<file path="src/rtl/dunit_pkg.sv">
// Shared definitions for the debug-unit loader: FSM state codes and word constants.
package dunit_pkg;

  localparam int              BYTES_PER_WORD = 4;
  localparam logic [31:0]     HALT_WORD_DEF  = 32'hFFFF_FFFF;

  // 3-bit codes, also exported on o_state for debug readout
  typedef enum logic [2:0] {
    S_IDLE  = 3'd0,
    S_LOAD  = 3'd1,
    S_WRITE = 3'd2,
    S_READY = 3'd3,
    S_RUN   = 3'd4,
    S_STEP  = 3'd5,
    S_DONE  = 3'd6
  } state_e;

endpackage

</file>
<file path="src/rtl/dunit_loader_if.sv">
// Byte stream in from the UART receiver, debug write port out to instruction memory.
interface dunit_loader_if #(
  parameter int NB_REG   = 32,
  parameter int NB_WIDHT = 9,
  parameter int NB_BYTE  = 8
);
  logic [NB_BYTE-1:0]  i_rx_data;
  logic                i_rx_valid;
  logic                o_dunit_w_en;
  logic [NB_WIDHT-1:0] o_dunit_addr;
  logic [NB_REG-1:0]   o_dunit_data;

  modport master (input i_rx_data, i_rx_valid,
                  output o_dunit_w_en, o_dunit_addr, o_dunit_data);
  modport slave  (output i_rx_data, i_rx_valid,
                  input o_dunit_w_en, o_dunit_addr, o_dunit_data);
endinterface

</file>
<file path="src/rtl/dunit_loader_word_assembler.sv">
// Big-endian byte-to-word packer. The word is presented combinationally together
// with the last byte so the caller can latch it in the same cycle.
module word_assembler #(
  parameter int NB_BYTE = 8,
  parameter int N_BYTES = 4
) (
  input  logic                       i_clk,
  input  logic                       i_reset,
  input  logic                       i_clear,
  input  logic                       i_byte_valid,
  input  logic [NB_BYTE-1:0]         i_byte,
  output logic [NB_BYTE*N_BYTES-1:0] o_word,
  output logic                       o_word_valid
);
  localparam int                NB_CNT = $clog2(N_BYTES);
  localparam logic [NB_CNT-1:0] LAST   = NB_CNT'(N_BYTES - 1);

  logic [NB_CNT-1:0]                cnt;
  logic [NB_BYTE*(N_BYTES-1)-1:0]   shreg;

  assign o_word       = {shreg, i_byte};
  assign o_word_valid = i_byte_valid && !i_clear && (cnt == LAST);

  // shift accepted bytes in at the bottom; clear drops any partial word
  always_ff @(posedge i_clk or negedge i_reset) begin
    if (!i_reset) begin
      cnt   <= '0;
      shreg <= '0;
    end else if (i_clear) begin
      cnt   <= '0;
    end else if (i_byte_valid) begin
      shreg <= o_word[NB_BYTE*(N_BYTES-1)-1:0];
      cnt   <= (cnt == LAST) ? '0 : cnt + 1'b1;
    end
  end

endmodule

</file>
<file path="src/rtl/dunit_loader.sv">
// Debug-unit front end: loads a program from the serial byte stream into
// instruction memory, then gates the pipeline clock for run / single-step.
module dunit_loader
  import dunit_pkg::*;
#(
  parameter int                NB_REG    = 32,
  parameter int                NB_WIDHT  = 9,
  parameter int                NB_BYTE   = 8,
  parameter logic [NB_REG-1:0] HALT_WORD = HALT_WORD_DEF
) (
  input  logic                i_clk,
  input  logic                i_reset,
  input  logic                i_load_req,
  input  logic                i_run_req,
  input  logic                i_step_req,
  input  logic                i_halt,
  dunit_loader_if.master      bus,
  output logic                o_dunit_clk_en,
  output logic                o_load_busy,
  output logic                o_load_done,
  output logic                o_overflow,
  output logic [NB_WIDHT-2:0] o_word_count,
  output logic [2:0]          o_state
);
  // last word-aligned address; reaching it without a halt word ends the load
  localparam logic [NB_WIDHT-1:0] LAST_ADDR =
    NB_WIDHT'(BYTES_PER_WORD * ((1 << (NB_WIDHT - 2)) - 1));
  localparam logic [NB_WIDHT-1:0] ADDR_STEP = NB_WIDHT'(BYTES_PER_WORD);

  state_e              state, state_n;
  logic                init;
  logic                byte_accept, word_valid;
  logic [NB_REG-1:0]   word;
  logic [NB_WIDHT-1:0] addr_q;
  logic [NB_REG-1:0]   data_q;
  logic [NB_WIDHT-2:0] wcnt_q;
  logic                done_q, ovf_q;
  logic                is_halt, at_last;

  assign is_halt = (data_q == HALT_WORD);
  assign at_last = (addr_q == LAST_ADDR);

  // A byte in WRITE starts the next word only if the load continues; a
  // simultaneous load request restarts and drops the byte.
  assign byte_accept = bus.i_rx_valid && !i_load_req &&
                       ((state == S_LOAD) ||
                        ((state == S_WRITE) && !is_halt && !at_last));

  word_assembler #(.NB_BYTE(NB_BYTE), .N_BYTES(BYTES_PER_WORD)) u_asm (
    .i_clk        (i_clk),
    .i_reset      (i_reset),
    .i_clear      (init),
    .i_byte_valid (byte_accept),
    .i_byte       (bus.i_rx_data),
    .o_word       (word),
    .o_word_valid (word_valid)
  );

  // state register
  always_ff @(posedge i_clk or negedge i_reset) begin
    if (!i_reset) state <= S_IDLE;
    else          state <= state_n;
  end

  // next-state logic and load-init strobe
  always_comb begin
    state_n = state;
    init    = 1'b0;
    unique case (state)
      S_IDLE: if (i_load_req) begin
        state_n = S_LOAD;
        init    = 1'b1;
      end
      S_LOAD: begin
        if (i_load_req) begin
          state_n = S_LOAD;
          init    = 1'b1;
        end else if (word_valid) begin
          state_n = S_WRITE;
        end
      end
      S_WRITE: begin
        if (i_load_req) begin
          state_n = S_LOAD;
          init    = 1'b1;
        end else if (is_halt || at_last) begin
          state_n = S_READY;
        end else begin
          state_n = S_LOAD;
        end
      end
      S_READY: begin
        if (i_load_req) begin
          state_n = S_LOAD;
          init    = 1'b1;
        end else if (i_run_req) begin
          state_n = S_RUN;
        end else if (i_step_req) begin
          state_n = S_STEP;
        end
      end
      S_RUN:  if (i_halt) state_n = S_DONE;
      S_STEP: state_n = i_halt ? S_DONE : S_READY;
      S_DONE: if (i_load_req) begin
        state_n = S_LOAD;
        init    = 1'b1;
      end
      default: state_n = S_IDLE;
    endcase
  end

  // address, word count, status flags and the write-data register
  always_ff @(posedge i_clk or negedge i_reset) begin
    if (!i_reset) begin
      addr_q <= '0;
      data_q <= '0;
      wcnt_q <= '0;
      done_q <= 1'b0;
      ovf_q  <= 1'b0;
    end else if (init) begin
      addr_q <= '0;
      wcnt_q <= '0;
      done_q <= 1'b0;
      ovf_q  <= 1'b0;
    end else if (state == S_LOAD) begin
      if (word_valid) data_q <= word;
    end else if (state == S_WRITE) begin
      wcnt_q <= wcnt_q + 1'b1;
      if (is_halt) begin
        done_q <= 1'b1;
      end else if (at_last) begin
        done_q <= 1'b1;
        ovf_q  <= 1'b1;
      end else begin
        addr_q <= addr_q + ADDR_STEP;
      end
    end
  end

  // Moore output decode
  assign o_dunit_clk_en   = (state == S_RUN) || (state == S_STEP);
  assign bus.o_dunit_w_en = (state == S_WRITE);
  assign o_load_busy      = (state == S_LOAD) || (state == S_WRITE);
  assign bus.o_dunit_addr = addr_q;
  assign bus.o_dunit_data = data_q;
  assign o_load_done      = done_q;
  assign o_overflow       = ovf_q;
  assign o_word_count     = wcnt_q;
  assign o_state          = state;

endmodule

</file>
<file path="src/flat_wrapper.sv">
// flat-port wrapper written by rule: the top's interface ports become plain ports
module dunit_loader_flat import dunit_pkg::*;
#(
  parameter int                NB_REG    = 32,
  parameter int                NB_WIDHT  = 9,
  parameter int                NB_BYTE   = 8,
  parameter logic [NB_REG-1:0] HALT_WORD = HALT_WORD_DEF
)
  (i_clk, i_reset, i_load_req, i_run_req, i_step_req, i_halt, o_dunit_clk_en, o_load_busy, o_load_done, o_overflow, o_word_count, o_state, bus_i_rx_data, bus_i_rx_valid, bus_o_dunit_w_en, bus_o_dunit_addr, bus_o_dunit_data);
  dunit_loader_if #(.NB_REG(NB_REG), .NB_WIDHT(NB_WIDHT), .NB_BYTE(NB_BYTE)) bus_i ();
  input  logic i_clk;
  input  logic i_reset;
  input  logic i_load_req;
  input  logic i_run_req;
  input  logic i_step_req;
  input  logic i_halt;
  output logic o_dunit_clk_en;
  output logic o_load_busy;
  output logic o_load_done;
  output logic o_overflow;
  output logic [NB_WIDHT-2:0] o_word_count;
  output logic [2:0] o_state;
  input wire logic [$bits(bus_i.i_rx_data)-1:0] bus_i_rx_data;
  input wire logic [$bits(bus_i.i_rx_valid)-1:0] bus_i_rx_valid;
  output wire logic [$bits(bus_i.o_dunit_w_en)-1:0] bus_o_dunit_w_en;
  output wire logic [$bits(bus_i.o_dunit_addr)-1:0] bus_o_dunit_addr;
  output wire logic [$bits(bus_i.o_dunit_data)-1:0] bus_o_dunit_data;
  assign bus_i.i_rx_data = bus_i_rx_data;
  assign bus_i.i_rx_valid = bus_i_rx_valid;
  assign bus_o_dunit_w_en = bus_i.o_dunit_w_en;
  assign bus_o_dunit_addr = bus_i.o_dunit_addr;
  assign bus_o_dunit_data = bus_i.o_dunit_data;
  dunit_loader #(.NB_REG(NB_REG), .NB_WIDHT(NB_WIDHT), .NB_BYTE(NB_BYTE), .HALT_WORD(HALT_WORD)) u_core (.i_clk(i_clk), .i_reset(i_reset), .i_load_req(i_load_req), .i_run_req(i_run_req), .i_step_req(i_step_req), .i_halt(i_halt), .bus(bus_i), .o_dunit_clk_en(o_dunit_clk_en), .o_load_busy(o_load_busy), .o_load_done(o_load_done), .o_overflow(o_overflow), .o_word_count(o_word_count), .o_state(o_state));
endmodule
</file>
<file path="config.mk">
export PLATFORM = asap7
export DESIGN_NAME = dunit_loader_flat
export DESIGN_NICKNAME = d
export VERILOG_FILES = /design/src/rtl/dunit_pkg.sv /design/src/rtl/dunit_loader_if.sv /design/src/rtl/dunit_loader_word_assembler.sv /design/src/rtl/dunit_loader.sv /design/src/flat_wrapper.sv
export SDC_FILE = /design/constraint.sdc
export NUM_CORES = 1
export LEC_CHECK = 0
export ABC_CLOCK_PERIOD_IN_PS = 400
export BUFFER_PORTS_ARGS = -buffer_cell BUFx2_ASAP7_75t_R
export CORE_MARGIN = 2
export CORE_UTILIZATION = 50
export CORNER = BC
export CTS_BUF_LIST = BUFx4_ASAP7_75t_R BUFx8_ASAP7_75t_R
export CTS_CLUSTER_DIAMETER = 10
export CTS_CLUSTER_SIZE = 25
export DETAILED_ROUTE_END_ITERATION = 12
export PLACE_DENSITY = 0.83
export SLEW_MARGIN = 20
export SYNTH_ARGS = -nofsm -noshare
export SYNTH_HDL_FRONTEND = slang
export SYNTH_SLANG_ARGS = --single-unit
</file>
<file path="constraint.sdc">
# times in ps, capacitances in fF
create_clock -name i_clk -period 400 [get_ports i_clk]
set_input_delay 80 -clock i_clk [delete_from_list [all_inputs] [get_ports i_clk]]
set_output_delay 80 -clock i_clk [all_outputs]
set_load 1 [all_outputs]
</file>
After elaboration in Yosys (flattened, before gate mapping). Index checks and enable logic that the tools add are counted.

Register bits after elaboration: 80. Bits of input ports: 15. Word-level logic and storage cells: 89. Output and inout bits: 57.

$add $sub $neg: 3. Reduce and logical (&&, ||, !) cells: 28. Muxes and demuxes: 33. Bitwise logic cells: 1. Equality and inequality tests: 16.

Operator list (count): $mux 9 (5); $eq 32x32->1 const B (1); $mux 3 (9); $mux 8 (3); $pmux 3 s6 (1); $reduce_and 4->1 (3); $mux 1 (11); $add 9x3->9 const B (1); $eq 3x3->1 const B (3); $eq 9x9->1 const B (1); $add 8x1->8 const B (1); $mux 2 (4); $ne 2x2->1 const B (4); $eq 3x2->1 const B (2); $logic_and 1x1->1 (6); $reduce_and 3->1 (2); $reduce_bool 2->1 (3); $reduce_or 5->1 (1); $logic_not 1->1 (4); $logic_or 1x1->1 (4); $ne 4x4->1 const B (1); $reduce_and 2->1 (2); $eq 3x1->1 const B (1); $logic_not 3->1 (1); other kinds (7) (7).

Longest topological paths before layout. Gate-level depths: netlist of run 1.

Word-level depth: 11. Mapped depth: 10. Mapped depth without buffers: 6.

Modules after synthesis. From an unflattened synthesis of run 1, not the netlist that was laid out.

Cell total of the unflattened synthesis: 398. Area, all modules: 55.900 µm².

By module, submodules not included: dunit_loader (instances 1, area each 38.039 µm², cells each 275); word_assembler (instances 1, area each 17.860 µm², cells each 123).

Least setup slack after synthesis of run 1. OpenSTA, ideal clock, no wires.

Path type: input port to flip-flop. Start: in i_load_req. End: reg u_core.u_asm.shreg[13]. Slack: 155.1 ps. Data required time: 385.3 ps. Library setup time: 14.7 ps. Buffers on the path: 3. Stages: 7. Arrival: 230.1 ps. Path through: BUFx2 INVx1 AND3x1 BUFx2 BUFx2 AO211x2 OA21x2.

Word-level cells in the longest chain between the ends: 4.

Ends and longest elaborated chain: start, declared (RTL line flat_wrapper.sv:13) `input logic i_load_req;`; $mux 1 or $logic_not 1->1 (tied branches); $mux 1 or $logic_and 1x1->1 (tied branches); $not 1->1 (no line) or $logic_and 1x1->1 (tied branches); $reduce_and 2->1 (no line) *; end signal, assigned (RTL line dunit_loader_word_assembler.sv:32) `shreg <= o_word[NB_BYTE*(N_BYTES-1)-1:0];`; end, declared (RTL line dunit_loader_word_assembler.sv:19) `logic [NB_BYTE*(N_BYTES-1)-1:0] shreg;`.

Mark *: on every way between the ends. The rest lies on a longest branch, timed or not. A chain may end at the register's enable or synchronous reset.

Worst setup path after layout of run 1.
Start: reg u_core.state[0], in the netlist u_core.o_state[0]. End: reg u_core.u_asm.shreg[21].

Word-level cells in the longest chain between the ends: 6.

Ends and longest elaborated chain: start, declared (RTL line dunit_loader.sv:30) `state_e state, state_n;`; start signal, assigned (RTL line dunit_loader.sv:62) `else state <= state_n;`; branches (longest 5 deep; another with $reduce_or 5->1); $reduce_and 2->1 (no line) *.

Mark *: on every way between the ends.

==> impl_metrics.ini, run 1 <==
[run_status]
status = complete, no violations

[worst_setup_path]
reg2reg_from = u_core.o_state[0]$_DFFE_PN0P_
crit_start = u_core.o_state[0]$_DFFE_PN0P_
setup.worst_path.class = reg2reg
crit_path_max_fanout = 25
r2r_end = u_core.u_asm.shreg[21]$_DFFE_PN0P_
max_stage_delay_ps = 71
r2r_slack_ps = 82
cpMostUsedCell = INVx8
cpLargestDelayFamily = compound AO/OA/AOI/OAI gates
required_ps = 443
ff2ff_path_depth = 7
crit_chain = INVx8 > OR3x1 > INVx8 > AND4x1 > BUFx3 > AOI21x1 > OA21x2
critPathLaunchType = flip-flop
cp_num_buf_inv = 3
cpMaxStageDelayCell = DFFASRHQNx1
arrival_ps = 361
crit_path_end_kind = flip-flop

[final_layout]
fill_cells = 637
nets = 568
multi_input_area_um2 = 26.3
syn_to_final_growth_pct = 16.4
n_antenna_cell = 0
seq_area_um2 = 29.6
fin_util_pct = 60.6
drive_above_1_share_pct = 41.9

[power]
p_per_area_nw_per_um2 = 14500
total_leakage_power_nw = 33.7
max-vdd-ir-drop_v = 0.00632

[worst_hold_path]
whs_path_depth = 1
hold_path_end = u_core.u_asm.cnt[0]$_DFFE_PN0P_
min-delay-path-class = reg2reg
min-delay-start = u_core.u_asm.cnt[0]$_DFFE_PN0P_

[sta]
min_period_over_period_pct = 79.6
fin_skew_ps = 3.72
hold_viol_final = 0
setup_tns_ps = 0
max_freq_ghz = 3.14
setup_viol = 0
slew_viol_final = 0
rsz0062_at_grt = no
tightestPinTransition_ps = 166
period_needed_ps = 318
slew_headroom_pct = 48.0

[placed_design]
portBuffers = 69
dp_hpwl_um = 937
place.gp.congestion = 0.567

[routing]
drc_errors = 0
routed_via_density = 6.50
dr_total_vias = 4148
wl_um = 1230
routedWlPerCell_um = 1.93
drt_pass1_iterations = 4
dr.first_iter.drc_count = 164
postRouteAntennaNets = 0

[clocking]
clockBufferDepth = 2
postCtsHoldBufs = 0
cts-root-buf = BUFx4
h-tree-depth = 3
cts_resized = 0
cts.sinks = 78
cts_tree = done
clock_latency_ps = 48
clk_pin_slew_ps = 18
post-cts-setup-buffer-count = 0
numCtsBuffers = 9

[floorplan]
chipWidth_um = 15.2
initial_core_util_pct = 52.1
num_rows = 40
dieArea_um2 = 230
dieHeight_um = 15.2
core_area_um2 = 120
io_pins = 72

[job]
cap_violations = 0

[yosys]
avgSynthCellArea_um2 = 0.149
yosysSeqAreaShare_pct = 47.5
ys_types = 36
yosysTopAreaCell = DFFASRHQNx1
synthTopCellsByArea = DFFASRHQNx1 (47%), OA21x2 (10%), AO211x2 (9.0%), OR2x2 (5.6%), INVx1 (5.4%)
syn_inst = 417
syn_area_um2 = 62.3
synth_top_area_share_pct = 47.5
synth-seq-cells = 78
yosysWarnings = 1

[global_routing]
grt_usage_pct = 6.65
grt.overflow.total = 0
grt_max_degree = 49
grt_first_pass_wirelength_um = 2010
grt_pass1_vias = 3972
[metrics by stage]
step           total power, mW  setup WS [ps]  cell area, µm²  hold slack (ps)  cells
6_report                  1.05           81.8            72.5             40.3    638
2_1_floorplan            0.795            155            65.7             37.2    495
3_5_place_dp             0.877           93.9            70.9             39.9    622
5_1_grt                   1.09           75.2            72.5             41.2    638
3_3_place_gp             0.867           99.0            70.9             39.3    622
4_1_cts                   1.05           90.5            72.5             39.9    638
[routing by layer]
layer / track usage, % / routed length (µm) / vias to the layer above
M1: - / - / 1562
M2: 14.6 / 451 / 2271
M3: 13.2 / 603 / 261
M4: 2.70 / 130 / 54
M5: 2.13 / 47 / 0
M6: 0 / 0 / 0
M7: 0 / 0 / -
[how the worst max path moves through the flow]
stage	to	slack (ps)	depth (start not counted)
2_1_floorplan	u_core.u_asm.shreg[13]$_DFFE_PN0P_	155	7
3_3_place_gp	u_core.u_asm.shreg[21]$_DFFE_PN0P_	99	7
3_5_place_dp	u_core.u_asm.shreg[20]$_DFFE_PN0P_	94	7
4_1_cts	u_core.u_asm.shreg[21]$_DFFE_PN0P_	90	7
5_1_grt	u_core.u_asm.shreg[20]$_DFFE_PN0P_	75	7
6_report	u_core.u_asm.shreg[21]$_DFFE_PN0P_	82	7
[registers in the layout, summed over array words and instances, names as in the netlist]
signal,count
u_core.bus.o_dunit_data,32
u_core.u_asm.shreg,24
u_core.o_word_count,8
u_core.bus.o_dunit_addr,7
u_core.o_state,3
u_core.u_asm.cnt,2
u_core.o_load_done,1
u_core.o_overflow,1
[cell type report]
cell class	instances	share of cell area, %
Clock buffer	11	1.55
Tie cell	80	4.83
Multi-Input combinational cell	230	36.3
Sequential cell	78	40.8
Timing Repair Buffer	73	7.50
Inverter	81	5.27
Tap cell	80	3.22
Clock inverter	5	0.583
[worst reg2reg max path, stage delays in order, from the launching register on]
cell	delay, ps
DFFASRHQNx1	71
INVx8	11
OR3x1	54
INVx8	18
AND4x1	24
BUFx3	33
AOI21x1	65
OA21x2	37
[cells in the mapped netlist (all sizes together)]
cell type and number:
AO31 1, OA211 1, AND4 5, NOR3 2, AOI21 3, OR2 40
OAI21 3, AND2 7, AO32 2, OR3 10, AOI22 2, BUF 26
OA21 62, AO221 2, AND3 11, DFFASRHQN 78, AOI211 1, TIEHI 1
AO21 13, INV 81, OA22 1, AO22 1, NAND2 7, AO211 24
NOR2 9, OR4 16, OR5 1, NAND3 2, TIELO 1, XNOR2 4
[layout by cell type (no fill, tap or decap), types with 3 or more instances in the layout]
cell	count
AND2x2	7
AND3x1	11
AND4x1	5
AO211x2	24
AO21x1	13
AOI21x1	3
BUFx2	69
BUFx3	3
BUFx4	11
DFFASRHQNx1	78
INVx1	77
NAND2x1	7
NOR2x1	9
OA21x2	62
OAI21x1	3
OR2x2	40
OR3x1	10
OR4x1	15
TIEHIx1	78
XNOR2x2	4
[power breakdown]
part | leakage [nW] | internal (mW) | switching (mW)
Sequential | 8.73 | 0.368 | 0.0557
Combinational | 23.9 | 0.231 | 0.216
Clock | 1.15 | 0.0732 | 0.107
Total | 33.7 | 0.672 | 0.378
[cell families after synthesis]
family / after synthesis / share of synthesized area (%)
flip-flops: 78 / 47.5
other: 2 / 0.140
AND/OR/NAND/NOR: 110 / 16.5
XOR/XNOR: 4 / 1.03
AO/OA/AOI/OAI: 116 / 24.7
buffers and inverters: 107 / 10.2
(Power assumes the default switching activity.)
==> run 2: changes to the inputs <==
--- a/config.mk
+++ b/config.mk
@@ -5,7 +5,7 @@
 export SDC_FILE = /design/constraint.sdc
 export NUM_CORES = 1
 export LEC_CHECK = 0
-export ABC_CLOCK_PERIOD_IN_PS = 400
+export ABC_CLOCK_PERIOD_IN_PS = 310
 export BUFFER_PORTS_ARGS = -buffer_cell BUFx2_ASAP7_75t_R
 export CORE_MARGIN = 2
 export CORE_UTILIZATION = 50
==> constraint.sdc (replaced) <==
# times in ps, capacitances in fF
create_clock -name i_clk -period 310 [get_ports i_clk]
set_input_delay 62 -clock i_clk [delete_from_list [all_inputs] [get_ports i_clk]]
set_output_delay 62 -clock i_clk [all_outputs]
set_load 1 [all_outputs]
==> run 2 against run 1 <==
Wire length rose by 0.49%. Setup slack got worse by 54 ps. Non-clock buffer count rose by 5. Die area did not move. Sequential power rose by 27%. Worst hold slack got worse by 19 ps. Core utilization rose by 0.50 points. Clock power rose by 36%.
==> impl_metrics.ini, run 2 (same netlist as run 1, synthesis figures left out) <==
[routing]
dr_total_vias = 4214
postRouteAntennaNets = 0
routed_via_density = 6.55
routedWlPerCell_um = 1.93
dr.first_iter.drc_count = 105
wl_um = 1240
drt_pass1_iterations = 4
drc_errors = 0

[clocking]
cts.sinks = 78
clockBufferDepth = 2
post-cts-setup-buffer-count = 0
clock_latency_ps = 48
cts_resized = 0
cts_tree = done
cts-root-buf = BUFx4
clk_pin_slew_ps = 18
numCtsBuffers = 9
h-tree-depth = 3
postCtsHoldBufs = 0

[sta]
slew_headroom_pct = 45.7
tightestPinTransition_ps = 174
max_freq_ghz = 3.54
fin_skew_ps = 3.59
min_period_over_period_pct = 91.2
setup_viol = 0
rsz0062_at_grt = no
slew_viol_final = 0
setup_tns_ps = 0
worst_hold_slack_ps = 20.9
period_needed_ps = 283
hold_viol_final = 0

[power]
power.total_mw = 1.37
total_leakage_power_nw = 34.6
p_per_area_nw_per_um2 = 18800
max-vdd-ir-drop_v = 0.00945

[worst_hold_path]
min-delay-path-class = in2async

[final_layout]
n_antenna_cell = 0
syn_to_final_growth_pct = 17.4
layout_common_cells = DFFASRHQNx1 (78), TIEHIx1 (78), INVx1 (77)
nets = 573
drive_above_1_share_pct = 42.5
largest_reg_flops = 32

[placed_design]
place.gp.congestion = 0.577
dp_hpwl_um = 928
portBuffers = 69

[worst_setup_path]
cp-endpoint = o_load_busy
crit_start = u_core.o_state[0]$_DFFE_PN0P_
ff2ff_path_depth = 7
required_ps = 248
crit_path_max_fanout = 9
r2r_end = u_core.u_asm.shreg[0]$_DFFE_PN0P_
setup.worst_path.class = reg2out
r2r_slack_ps = 50
reg2reg_from = u_core.o_state[0]$_DFFE_PN0P_
critPathLaunchType = flip-flop
arrival_ps = 221
crit_path_end_kind = output port

[floorplan]
chipWidth_um = 15.2
io_pins = 72
dieHeight_um = 15.2
dieArea_um2 = 230
core_area_um2 = 120
initial_core_util_pct = 52.1
num_rows = 40

[global_routing]
use_m3_pct = 12.8
grt_usage_pct = 6.59
grt_max_degree = 79
gr-usage-m2_pct = 14.9
grt_first_pass_wirelength_um = 1980
grt_pass1_vias = 3893
grt.overflow.total = 0
use_m4_pct = 2.48
busiest_layer = M2

[job]
cap_violations = 0

[run_status]
status = complete, no violations
[run 2: cell types whose count changed in the layout (fill, tap and decap cells not counted)]
cell	change
BUFx3	+4
BUFx8	+2
BUFx4	-2
BUFx6f	+1
INVx2	+2
INVx3	-1
INVx4	-1
[run 2: worst min path at each step]
| stage | startpoint | to | slack [ps] |
|---|---|---|---|
| final | i_reset | u_core.o_word_count[3]$_DFFE_PN0P_ | 21 |
| after global routing | bus_i_rx_data[4] | u_core.u_asm.shreg[4]$_DFFE_PN0P_ | 26 |
| after CTS | bus_i_rx_data[4] | u_core.u_asm.shreg[4]$_DFFE_PN0P_ | 27 |
| after detailed placement | u_core.u_asm.cnt[0]$_DFFE_PN0P_ | u_core.u_asm.cnt[0]$_DFFE_PN0P_ | 40 |
| after global placement | u_core.u_asm.cnt[0]$_DFFE_PN0P_ | u_core.u_asm.cnt[0]$_DFFE_PN0P_ | 40 |
| after floorplan | u_core.u_asm.cnt[0]$_DFFE_PN0P_ | u_core.u_asm.cnt[0]$_DFFE_PN0P_ | 37 |
[run 2: critical path, stage by stage (launching register included)]
cell and delay [ps]:
DFFASRHQNx1 70, INVx8 11, OR3x1 36, BUFx3 27
NAND2x1 12, BUFx2 15
[run 2: final cells by class]
class | instances | area (µm²)
inverter | 81 | 3.82
sequential | 78 | 29.6
fill | 601 | 46.5
clock inverter | 5 | 0.379
tie | 80 | 3.50
timing repair buffer | 78 | 5.93
tap | 80 | 2.33
clock buffer | 11 | 1.27
multi-input combinational | 230 | 26.3
[run 2: layer usage]
layer | routed length [µm] | part of all wire (%) | up-vias
M6 | 0 | 0 | 0
M5 | 43 | 3.5 | 0
M4 | 135 | 11 | 64
M2 | 461 | 37 | 2284
M7 | 0 | 0 | -
M3 | 598 | 48 | 294
M1 | - | - | 1572
[run 2: report_power, final]
group / switching [mW] / leakage (nW) / internal, mW
Sequential: 0.0631 / 8.73 / 0.475
Clock: 0.137 / 1.25 / 0.106
Combinational: 0.286 / 24.6 / 0.304
[run 2: metrics by stage]
step	instances	util (%)	worst slack (ps)	cell area, µm²
floorplan	495	-	83.1	65.7
global placement	627	59.8	64.2	71.4
detailed placement	627	59.8	59.7	71.4
CTS	643	61.1	28.1	73.1
global route	643	61.1	21.8	73.1
finish	643	61.1	27.4	73.1
==> run 3: changes to the inputs <==
--- a/config.mk
+++ b/config.mk
@@ -5,6 +5,7 @@
 export SDC_FILE = /design/constraint.sdc
 export NUM_CORES = 1
 export LEC_CHECK = 0
+export ABC_AREA = 1
 export ABC_CLOCK_PERIOD_IN_PS = 310
 export BUFFER_PORTS_ARGS = -buffer_cell BUFx2_ASAP7_75t_R
 export CORE_MARGIN = 2
==> run 3 against run 2 <==
Power decreased by 11%. Final cell count up 8.9%. Synthesized area increased by 4.8%. Clock power hardly changed. Global-route usage decreased by 0.37 points. Critical path type unchanged.
==> impl_metrics.ini, run 3 <==
[worst_setup_path]
r2r_end = u_core.u_asm.shreg[11]$_DFFE_PN0P_
r2r_slack_ps = 42
cpMaxStageDelayCell = DFFASRHQNx1
ff2ff_path_depth = 9
cpLargestDelayFamily = buffers and inverters
reg2reg_from = u_core.bus.o_dunit_addr[2]$_DFFE_PN0P_
required_ps = 248
cp_num_buf_inv = 4
critPathLaunchType = flip-flop
crit_path_end_kind = output port
crit_path_max_fanout = 34
max_stage_delay_ps = 60
crit_chain = INVx3 > AND3x1 > INVx2 > BUFx3 > NAND2x1 > BUFx2
arrival_ps = 232
setup.worst_path.class = reg2out

[run_status]
status = complete, no violations

[floorplan]
io_pins = 72
dieArea_um2 = 238
chipWidth_um = 15.4
core_area_um2 = 126
num_rows = 41
dieHeight_um = 15.4
initial_core_util_pct = 52.0

[sta]
setup_viol = 0
tightestPinTransition_ps = 108
slew_headroom_pct = 66.1
hold_viol_final = 0
min_period_over_period_pct = 94.8
setup_tns_ps = 0
fin_skew_ps = 3.93
slew_viol_final = 0
max_freq_ghz = 3.40
period_needed_ps = 294
rsz0062_at_grt = no
worst_hold_slack_ps = 27.1

[routing]
drt_pass1_iterations = 2
postRouteAntennaNets = 0
routedWlPerCell_um = 1.69
wl_um = 1180
routed_via_density = 5.92
dr_total_vias = 4144
drc_errors = 0
dr.first_iter.drc_count = 74

[final_layout]
syn_to_final_growth_pct = 17.5
layout_common_cells = INVx1 (88), DFFASRHQNx1 (78), TIEHIx1 (78)
final_common_cell = INVx1
multi_input_area_um2 = 29.5
drive_above_1_share_pct = 34.3
fill_cells = 668
n_antenna_cell = 0
fin_util_pct = 61.1
largest_reg_flops = 32
nets = 628
fin_cells = 700
seq_area_um2 = 29.6

[yosys]
synth_async_sr_flop_share_pct = 100
yosysWarnings = 1
synth_flop_cell = DFFASRHQNx1
avgSynthCellArea_um2 = 0.140
synth_top_area_share_pct = 45.3
syn_inst = 466
synth-seq-cells = 78
yosysSeqAreaShare_pct = 45.3
syn_area_um2 = 65.2
yosysMostFrequentCell = INVx1
synthTopCellsByArea = DFFASRHQNx1 (45%), NOR2x2 (14%), NOR2x1 (7.4%), OA21x2 (5.9%), INVx1 (5.9%)
ys_types = 30
yosysTopAreaCell = DFFASRHQNx1
synth_common_cells = INVx1 (88), DFFASRHQNx1 (78), NOR2x2 (61)

[global_routing]
grt_pass1_vias = 4008
grt.overflow.total = 0
grt_first_pass_wirelength_um = 1970
grt_usage_pct = 6.23
grt_max_degree = 49

[worst_hold_path]
min-delay-path-class = in2async

[job]
cap_violations = 0

[clocking]
postCtsHoldBufs = 0
cts-root-buf = BUFx4
post-cts-setup-buffer-count = 0
numCtsBuffers = 9
cts_tree = done
cts.sinks = 78
clock_latency_ps = 48
cts_resized = 0
clk_pin_slew_ps = 19
h-tree-depth = 3
clockBufferDepth = 2

[placed_design]
dp_hpwl_um = 945
place.gp.congestion = 0.551
dp_cells = 684
portBuffers = 69

[power]
power.total_mw = 1.22
total_leakage_power_nw = 42.0
max-vdd-ir-drop_v = 0.00431
p_per_area_nw_per_um2 = 15900
-- run 3: cell count changes in the layout (fill, tap and decap cells not counted), moves of 5 or more --
cell     previous run  this run
AO21x1             13        35
NOR2x1              9        55
INVx1              77        88
OA21x2             62        38
AO211x2            24         0
AND3x1             11        23
NOR2x2              0        61
OR3x1              10         0
NAND2x1             7        25
AOI21x1             3         9
OR2x2              40         2
BUFx3               7         2
OR4x1              15         1
-- run 3: metal layers --
layer | global-route usage (%) | wire length (µm) | share of wire, %
M7 | 0 | 0 | 0
M4 | 2.46 | 127 | 11
M6 | 0 | 0 | 0
M3 | 12.9 | 602 | 51
M5 | 1.43 | 30 | 2.5
M2 | 13.5 | 421 | 36
-- run 3: per-stage QoR --
stage / setup WS, ps / instance area, µm²
6_report: 16.1 / 76.7
5_1_grt: 7.26 / 76.7
2_1_floorplan: 64.6 / 68.7
3_3_place_gp: 52.0 / 75.0
4_1_cts: 14.9 / 76.7
3_5_place_dp: 48.0 / 75.0
-- run 3: power breakdown --
| group | internal (mW) | switching [mW] |
|---|---|---|
| clock | 0.107 | 0.137 |
| sequential | 0.419 | 0.0587 |
| combinational | 0.177 | 0.323 |
-- run 3: cell families after synthesis --
kind of cell           Yosys count  share of synthesized area, %
flip-flops                      78                          45.3
other                            2                         0.134
AO/OA/AOI/OAI                   93                          14.5
buffers and inverters          110                          9.32
AND/OR/NAND/NOR                183                          30.7
-- run 3: area by class of cell --
| class | count | share of cell area [%] |
|---|---|---|
| clock buffer | 11 | 1.65 |
| multi-input combinational | 276 | 38.5 |
| tap | 82 | 3.12 |
| tie | 80 | 4.56 |
| clock inverter | 5 | 0.513 |
| timing repair buffer | 75 | 7.55 |
| inverter | 93 | 5.55 |
| sequential | 78 | 38.6 |
-- run 3: how the worst max path moves through the flow --
stage / start / end / slack, ps / cells after the start
floorplan: u_core.o_state[1]$_DFFE_PN0P_ / u_core.bus.o_dunit_data[10]$_DFFE_PN0P_ / 65 / 11
global placement: u_core.bus.o_dunit_addr[2]$_DFFE_PN0P_ / u_core.o_state[1]$_DFFE_PN0P_ / 52 / 10
global route: u_core.o_state[0]$_DFFE_PN0P_ / o_load_busy / 7 / 6
detailed placement: u_core.bus.o_dunit_addr[2]$_DFFE_PN0P_ / u_core.o_state[2]$_DFFE_PN0P_ / 48 / 10
finish: u_core.o_state[0]$_DFFE_PN0P_ / o_load_busy / 16 / 6
CTS: u_core.o_state[0]$_DFFE_PN0P_ / o_load_busy / 15 / 6
